===== src/rtl/uart_mmio.sv =====
// uart_mmio: 8N1 UART on the RV32I data bus. Loads return data combinationally, and TX starts on the edge after the store.
// There is no backpressure. A TX store during a frame is dropped, and firmware polls TX_DONE/RX_DONE.
module uart_mmio #(
  parameter int CLKS_PER_BIT = 434
) (
  input  logic        clk,
  input  logic        rst,
  input  logic [31:0] addr,
  input  logic [31:0] wdata,
  input  logic        we,
  input  logic        re,
  output logic [31:0] rdata,
  output logic        uart_sel,
  input  logic        rx,
  output logic        tx
);

  localparam logic [31:0] UART_BASE = 32'h1001_0100;
  localparam int CW = $clog2(CLKS_PER_BIT);
  localparam logic [CW-1:0] CNT_LAST = CW'(CLKS_PER_BIT - 1);
  localparam logic [CW-1:0] CNT_MID  = CW'(CLKS_PER_BIT / 2 - 1);

  typedef enum logic [1:0] {
    S_IDLE,
    S_START,
    S_DATA,
    S_STOP
  } state_t;

  state_t          tx_state;
  logic [CW-1:0]   tx_cnt;
  logic [2:0]      tx_idx;
  logic [7:0]      tx_shift;
  logic            tx_done;

  state_t          rx_state;
  logic [CW-1:0]   rx_cnt;
  logic [2:0]      rx_idx;
  logic [7:0]      rx_shift;
  logic [7:0]      rx_data;
  logic            rx_done;
  logic            rx_s1;
  logic            rx_s2;

  logic            tx_wr;
  logic            rx_rd;
  logic            unused_wdata;

  assign unused_wdata = ^wdata[31:8];

  // The four registers occupy one aligned word, so decode ignores the low two bits.
  assign uart_sel = (addr[31:2] == UART_BASE[31:2]);
  assign tx_wr    = we & uart_sel & (addr[1:0] == 2'd0);
  assign rx_rd    = re & uart_sel & (addr[1:0] == 2'd1);

  always_comb begin
    rdata = 32'd0;
    if (re && uart_sel) begin
      case (addr[1:0])
        2'd1:    rdata = {24'd0, rx_data};
        2'd2:    rdata = {31'd0, tx_done};
        2'd3:    rdata = {31'd0, rx_done};
        default: rdata = 32'd0;
      endcase
    end
  end

  always_ff @(posedge clk or posedge rst) begin
    if (rst) begin
      tx_state <= S_IDLE;
      tx_cnt   <= '0;
      tx_idx   <= 3'd0;
      tx_shift <= 8'd0;
      tx       <= 1'b1;
      tx_done  <= 1'b1;
    end else begin
      case (tx_state)
        S_IDLE: begin
          tx <= 1'b1;
          if (tx_wr) begin
            tx_shift <= wdata[7:0];
            tx_done  <= 1'b0;
            tx       <= 1'b0;
            tx_cnt   <= '0;
            tx_state <= S_START;
          end
        end
        S_START: begin
          if (tx_cnt == CNT_LAST) begin
            tx_cnt   <= '0;
            tx_idx   <= 3'd0;
            tx       <= tx_shift[0];
            tx_shift <= {1'b0, tx_shift[7:1]};
            tx_state <= S_DATA;
          end else begin
            tx_cnt <= tx_cnt + 1'b1;
          end
        end
        S_DATA: begin
          if (tx_cnt == CNT_LAST) begin
            tx_cnt <= '0;
            if (tx_idx == 3'd7) begin
              tx       <= 1'b1;
              tx_state <= S_STOP;
            end else begin
              tx_idx   <= tx_idx + 1'b1;
              tx       <= tx_shift[0];
              tx_shift <= {1'b0, tx_shift[7:1]};
            end
          end else begin
            tx_cnt <= tx_cnt + 1'b1;
          end
        end
        S_STOP: begin
          if (tx_cnt == CNT_LAST) begin
            tx_cnt   <= '0;
            tx_done  <= 1'b1;
            tx_state <= S_IDLE;
          end else begin
            tx_cnt <= tx_cnt + 1'b1;
          end
        end
        default: tx_state <= S_IDLE;
      endcase
    end
  end

  always_ff @(posedge clk or posedge rst) begin
    if (rst) begin
      rx_s1    <= 1'b1;
      rx_s2    <= 1'b1;
      rx_state <= S_IDLE;
      rx_cnt   <= '0;
      rx_idx   <= 3'd0;
      rx_shift <= 8'd0;
      rx_data  <= 8'd0;
      rx_done  <= 1'b0;
    end else begin
      rx_s1 <= rx;
      rx_s2 <= rx_s1;
      // A read clear is written first so a byte completing on the same edge overrides it.
      if (rx_rd) begin
        rx_done <= 1'b0;
      end
      case (rx_state)
        S_IDLE: begin
          if (!rx_s2) begin
            rx_cnt   <= '0;
            rx_state <= S_START;
          end
        end
        S_START: begin
          if (rx_cnt == CNT_MID) begin
            rx_cnt   <= '0;
            rx_idx   <= 3'd0;
            rx_state <= rx_s2 ? S_IDLE : S_DATA;
          end else begin
            rx_cnt <= rx_cnt + 1'b1;
          end
        end
        S_DATA: begin
          if (rx_cnt == CNT_LAST) begin
            rx_cnt   <= '0;
            rx_shift <= {rx_s2, rx_shift[7:1]};
            if (rx_idx == 3'd7) begin
              rx_state <= S_STOP;
            end else begin
              rx_idx <= rx_idx + 1'b1;
            end
          end else begin
            rx_cnt <= rx_cnt + 1'b1;
          end
        end
        S_STOP: begin
          if (rx_cnt == CNT_LAST) begin
            rx_cnt   <= '0;
            rx_state <= S_IDLE;
            if (rx_s2) begin
              rx_data <= rx_shift;
              rx_done <= 1'b1;
            end
          end else begin
            rx_cnt <= rx_cnt + 1'b1;
          end
        end
        default: rx_state <= S_IDLE;
      endcase
    end
  end

endmodule


===== config.mk =====
export PLATFORM = ihp-sg13g2
export DESIGN_NAME = uart_mmio
export DESIGN_NICKNAME = d
export VERILOG_FILES = /design/src/rtl/uart_mmio.sv
export SDC_FILE = /design/constraint.sdc
export NUM_CORES = 1
export LEC_CHECK = 0
export BUFFER_PORTS_ARGS = -buffer_cell sg13g2_buf_2
export CAP_MARGIN = 20
export CORE_MARGIN = 18
export CORE_UTILIZATION = 40
export CTS_CLUSTER_SIZE = 7
export DETAILED_ROUTE_END_ITERATION = 6
export PLACE_DENSITY = 0.66
export REMOVE_ABC_BUFFERS = 1
export SKIP_CTS_REPAIR_TIMING = 1
export SYNTH_ARGS = -nofsm -noshare
export SYNTH_HDL_FRONTEND = slang
export SYNTH_SLANG_ARGS = --single-unit

===== constraint.sdc =====
create_clock -name clk -period 1.7 [get_ports clk]
set_input_delay 0.34 -clock clk [delete_from_list [all_inputs] [get_ports clk]]
set_output_delay 0.34 -clock clk [all_outputs]
set_load 0.05 [all_outputs]

==> results of run 1 <==
==> final cells by class <==
class,count,area share (%)
sequential,57,39.9
multi-input combinational,224,36.4
timing repair buffer,89,13.8
clock buffer,17,5.60
tie,24,2.49
inverter,16,1.25
clock inverter,7,0.545
==> per-layer routing <==
metal	wire [um]	vias up
Metal1	-	1360
Metal2	6210	1164
Metal3	4180	44
Metal4	126	0
Metal5	0	-
==> logic make-up (layout without fill, tap and decap cells) <==
group	count (synthesis)	in the layout	synth area share, %
multiplexers	34	34	10.9
flip-flops	57	57	49.3
buffers and inverters	49	129	5.80
AO/OA/AOI/OAI	42	42	7.39
AND/OR/NAND/NOR	138	138	24.0
other	1	24	0.128
XOR/XNOR	10	10	2.56
==> registers in the layout, summed over array words and instances, names as in the netlist <==
name	count
tx_done	1
tx	1
rx_cnt	9
rx_s1	1
rx_data	8
rx_state	2
rx_done	1
rx_shift	8
tx_idx	3
rx_idx	3
tx_cnt	9
tx_shift	8
tx_state	2
rx_s2	1
==> stage by stage <==
step | TNS [ns] | total power [mW] | util [%]
4_1_cts | -1.02 | 3.27 | 48.5
2_1_floorplan | -3.64 | 2.08 | -
6_report | -0.174 | 3.27 | 50.3
3_5_place_dp | -0.958 | 2.16 | 45.4
5_1_grt | -1.37 | 3.37 | 50.3
3_3_place_gp | -0.929 | 2.16 | 45.4
==> synthesized netlist by cell type (all sizes together) (5+ instances only) <==
cell type	instances	area, um2
nor2b	7	63.5
mux2	34	617
nand2	25	185
o21ai	19	172
and4	5	72.6
xnor2	7	102
nor4	13	207
nand3	17	154
dfrbpq	57	2790
nand4	8	87.1
a21oi	13	123
and2	15	136
nor3	13	118
nand3b	8	102
nor2	17	123
buf	33	241
inv	16	87.1
a21o	6	76.2
==> worst max-delay path: stages <==
cell     delay, ns
buf_2         0.06
nor4_1        0.19
nand2_1       0.15
nor3_2        0.14
and4_1        0.19
buf_8         0.10
and2_1        0.11
buf_8         0.10
==> worst max path at each step <==
| stage | end | slack, ns | cells after the start |
|---|---|---|---|
| after detailed placement | rdata[7] | -0.15 | 8 |
| final | rdata[1] | -0.03 | 8 |
| after floorplan | rdata[1] | -0.47 | 5 |
| after global placement | rdata[7] | -0.15 | 8 |
| after CTS | rdata[7] | -0.16 | 8 |
| after global routing | rdata[1] | -0.15 | 8 |
==> power by group through the flow <==
stage	registers, mW	clock network (mW)	logic [mW]
after global routing	1.91	1.19	0.274
after CTS	1.90	1.13	0.242
final	1.90	1.11	0.253
after detailed placement	1.92	0	0.243
after global placement	1.92	0	0.238
after floorplan	1.92	0	0.165
==> impl_metrics.ini, run 1 <==
[setup_path]
crit_path_start_kind = input pin
r2r_setup_slack_ns = 0.27
critPathMaxFanout = 8
crit_arrival_ns = 1.39
r2r_cells = 5
regToRegEndpoint = rx_shift[5]
crit_required_ns = 1.36
endpoint_kind = output port
critPathLaunch = addr[6]
rr_startpoint = rx_cnt[5]
crit_type = input pin to output port

[drt]
viasPerCell = 5.92
ant_nets = 0
wl_per_cell_um = 24.2
wl_mm = 10.5
first_pass_iters = 4
num_vias = 2568
drt_iter0_drc = 151
drc = 0

[worst_hold_path]
min_to = rx_s1
min-delay-start = rx
min_path_cells = 2
hp-class = input pin to flop

[layout]
layout_commonest_cell = dfrbpq_1
final_nets = 498
multi_input_area_um2 = 2550
antenna_cells = 0
layout-area-overhead-vs-synth_pct = 23.4
post_layout_nonfiller_instances = 434
final-seq-area_um2 = 2790
nFillCells = 817
drive_gt1_share_pct = 20.7
fin_area_um2 = 6990
final_cell_mix = dfrbpq_1 (57), buf_2 (50), mux2_1 (34), buf_8 (27), buf_1 (26)

[floorplan]
initial_core_util_pct = 40.8
fp.dieH_um = 155
num_rows = 31
pin_count = 103
die-area_um2 = 24000
tapCellCount = 0
core_um2 = 13900
die_w_um = 155

[clock_network]
cts_tree = done
h-tree-depth = 4
clk_pin_slew_ns = 0.03
ctsLongestPathBuffers = 2
clock-sinks = 57
cts_root_buf = buf_4
clkLatencyLatePin_ns = 0.33
cts_buffers = 17

[grt]
grt_max_degree = 17
antenna_found_initial = 0
grt_use_metal4_pct = 0
grt.busiest_layer = Metal2
grt_pass1_wl_mm = 16.0
grt_usage_pct = 5.85
overflow = 0
grt_pass1_vias = 2597
grt.metal3_usage_pct = 9.07
use_metal2_pct = 15.0

[timing]
hold_violations = 0
fmax_ghz = 0.577
finalSetupViolCount = 7
fin_skew_ns = 0.00286
worst_slew_pin_slew_ns = 0.340
relSlewSlack_pct = 86.5
holdWs_ns = 0.117
drv_fanout = 1
rsz0062_at_grt = yes
drv_slew = 0
finalCriticalPeriod_ns = 1.73
fin_crit_sh_pct = 102
finalWorstSetupSlack_ns = -0.0330

[outcome]
violations = fanout limit, setup timing
outcome = finished with violations

[placement]
dp_hpwl_mm = 8.00
dp_cells = 402
place_ws_ns = -0.154
gp_congestion = 0.468
place_area_um2 = 6310
numPortBuffers = 54

[synth]
synth_area_per_cell_um2 = 17.1
yosys_warnings = 1
syn_inst = 331
syn_area_um2 = 5670
ys.flop_type = dfrbpq_1
yosys.cell_types.count = 30
ys_seq_area_share_pct = 49.3
synth_seq_cells = 57

[power]
combPwrFrac_pct = 7.7
ir_drop_uv = 21900
leakage_nw = 468
clock_power_share_pct = 34.0
switching_share_pct = 18.0
switching_power_uw = 589
power.density_nw_per_um2 = 467
p_seq_share_pct = 58.3
intPower_mw = 2.68

[job]
max_cap_viol_count = 0
No activity file was read; power rests on OpenSTA's default activity.
==> inputs of run 2 (changes only) <==
Settings changed: BUFFER_PORTS_ARGS -buffer_cell sg13g2_buf_2 to -buffer_cell sg13g2_buf_4.
==> run 2 against run 1 <==
  * The flow still finishes with violations (fanout limit, setup timing)
  * Cell count is 1.4% lower
  * Critical path type unchanged
  * Cell area grew 1.8%
  * Clock power barely moved
  * Core utilization is 0.91 points higher
  * Via count fell by 2.2%
  * Critical endpoint is now rdata[7]
==> impl_metrics.ini, run 2 (synthesis results as in run 1) <==
[outcome]
outcome = finished with violations
violations = fanout limit, setup timing

[drt]
wl_metal2_mm = 6.10
ant_nets = 0
drt_iter0_drc = 142
wl_metal3_mm = 4.16
first_pass_iters = 4
viasPerCell = 5.87
num_vias = 2511
wl_per_cell_um = 24.2
top_layer = Metal4
drc = 0
wl_mm = 10.4
wl_metal4_um = 107

[setup_path]
crit_cells = 9
crit_buf_inv = 4
critPathMaxFanout = 8
crit_chain = buf_8, nor4_2, nand4_1, buf_2, nor3_2, and4_1, buf_8, and2_2, buf_8
crit_type = input pin to output port
slowest_stage = and4_1
crit_path_start_kind = input pin
endpoint_kind = output port
crit_required_ns = 1.36
r2r_setup_slack_ns = 0.32
crit_top_cell = buf_8
critPathMaxStageDelay_ns = 0.20
r2r_cells = 6
critPathTopFamily = simple AND/OR/NAND/NOR gates
crit_arrival_ns = 1.37

[power]
power.density_nw_per_um2 = 462
clock_power_share_pct = 34.0
combPwrFrac_pct = 8.2
leakage_nw = 473
switching_share_pct = 18.3
ir_drop_uv = 5840
p_seq_share_pct = 57.8
switching_power_uw = 601
intPower_mw = 2.69

[floorplan]
core_um2 = 13900
die_w_um = 155
initial_core_util_pct = 40.8
pin_count = 103
tapCellCount = 0
fp.dieH_um = 155
die-area_um2 = 24000
num_rows = 31

[timing]
fmax_ghz = 0.584
holdWs_ns = 0.133
drv_fanout = 1
relSlewSlack_pct = 87.1
fin_skew_ns = 0.00511
fin_crit_sh_pct = 101
worst_slew_pin_slew_ns = 0.324
finalWorstSetupSlack_ns = -0.0117
finalCriticalPeriod_ns = 1.71
tns_ns = -0.0410
rsz0062_at_grt = yes
finalSetupViolCount = 6
drv_slew = 0
hold_violations = 0

[clock_network]
cts_root_buf = buf_4
clkLatencyLatePin_ns = 0.33
clk_pin_slew_ns = 0.03
h-tree-depth = 4
cts_buffers = 17
clock-sinks = 57
cts_tree = done
ctsLongestPathBuffers = 2

[placement]
gp_congestion = 0.468
dp_hpwl_mm = 8.20
place_ws_ns = -0.144
dp_cells = 403
numPortBuffers = 54
place_area_um2 = 6600

[layout]
fin_area_um2 = 7120
layout_commonest_cell = dfrbpq_1
drive_gt1_share_pct = 19.9
top_regs = rx_cnt: 9 flops, tx_cnt: 9 flops
layout-area-overhead-vs-synth_pct = 25.6
final_cell_mix = dfrbpq_1 (57), buf_4 (47), mux2_1 (34), buf_8 (25), buf_1 (25)
post_layout_nonfiller_instances = 428
final_nets = 492
antenna_cells = 0

[grt]
antenna_found_initial = 0
grt_max_degree = 17
grt_usage_pct = 6.09
overflow = 0
grt_pass1_vias = 2651
grt_pass1_wl_mm = 16.7

[job]
max_cap_viol_count = 0

[worst_hold_path]
hp-class = input pin to flop
min_path_cells = 2
==> run 2: metrics by stage <==
step	total power [mW]	utilization [%]
final	3.29	51.2
after global routing	3.40	51.2
after CTS	3.31	50.6
after detailed placement	2.18	47.5
after global placement	2.18	47.5
after floorplan	2.08	-
==> run 2: layout make-up <==
type | instances | area, um2
flip-flops and latches | 57 | 2790
clock buffers | 17 | 392
tie cells | 24 | 174
fillers | 777 | 6770
clock inverters | 7 | 38.1
repair buffers | 83 | 1090
inverters | 16 | 87.1
multi-input cells | 224 | 2550
==> run 2: metal layers <==
layer   track usage [%]  up-vias
Metal1                -     1354
Metal2             16.2     1128
Metal3             9.04       29
Metal4                0        0
Metal5                0        -
==> run 2: power by group through the flow <==
stage          clock [mW]  sequential [mW]  combinational, mW
3_5_place_dp            0             1.92              0.264
3_3_place_gp            0             1.92              0.260
6_report             1.12             1.90              0.269
4_1_cts              1.14             1.90              0.265
5_1_grt              1.20             1.91              0.293
2_1_floorplan           0             1.92              0.165
==> run 2: worst paths after layout <==
| path | to | start |
|---|---|---|
| setup / recovery | rdata[7] | addr[20] |
| hold / removal | rx_s1 | rx |
| setup reg to reg | rx_shift[5] | rx_cnt[5] |
| hold reg to reg | rx_s2 | rx_s1 |
| max in group asynchronous | rx_data[2] | rst |
| min in group asynchronous | rx_cnt[2] | rst |
==> run 2: worst register-to-register path, delay by kind of cell (launching register included) <==
kind          cells  stage delay (ns)
flops             1             0.21
buf+inv           3             0.41
mux               1             0.17
simple gates      2             0.48
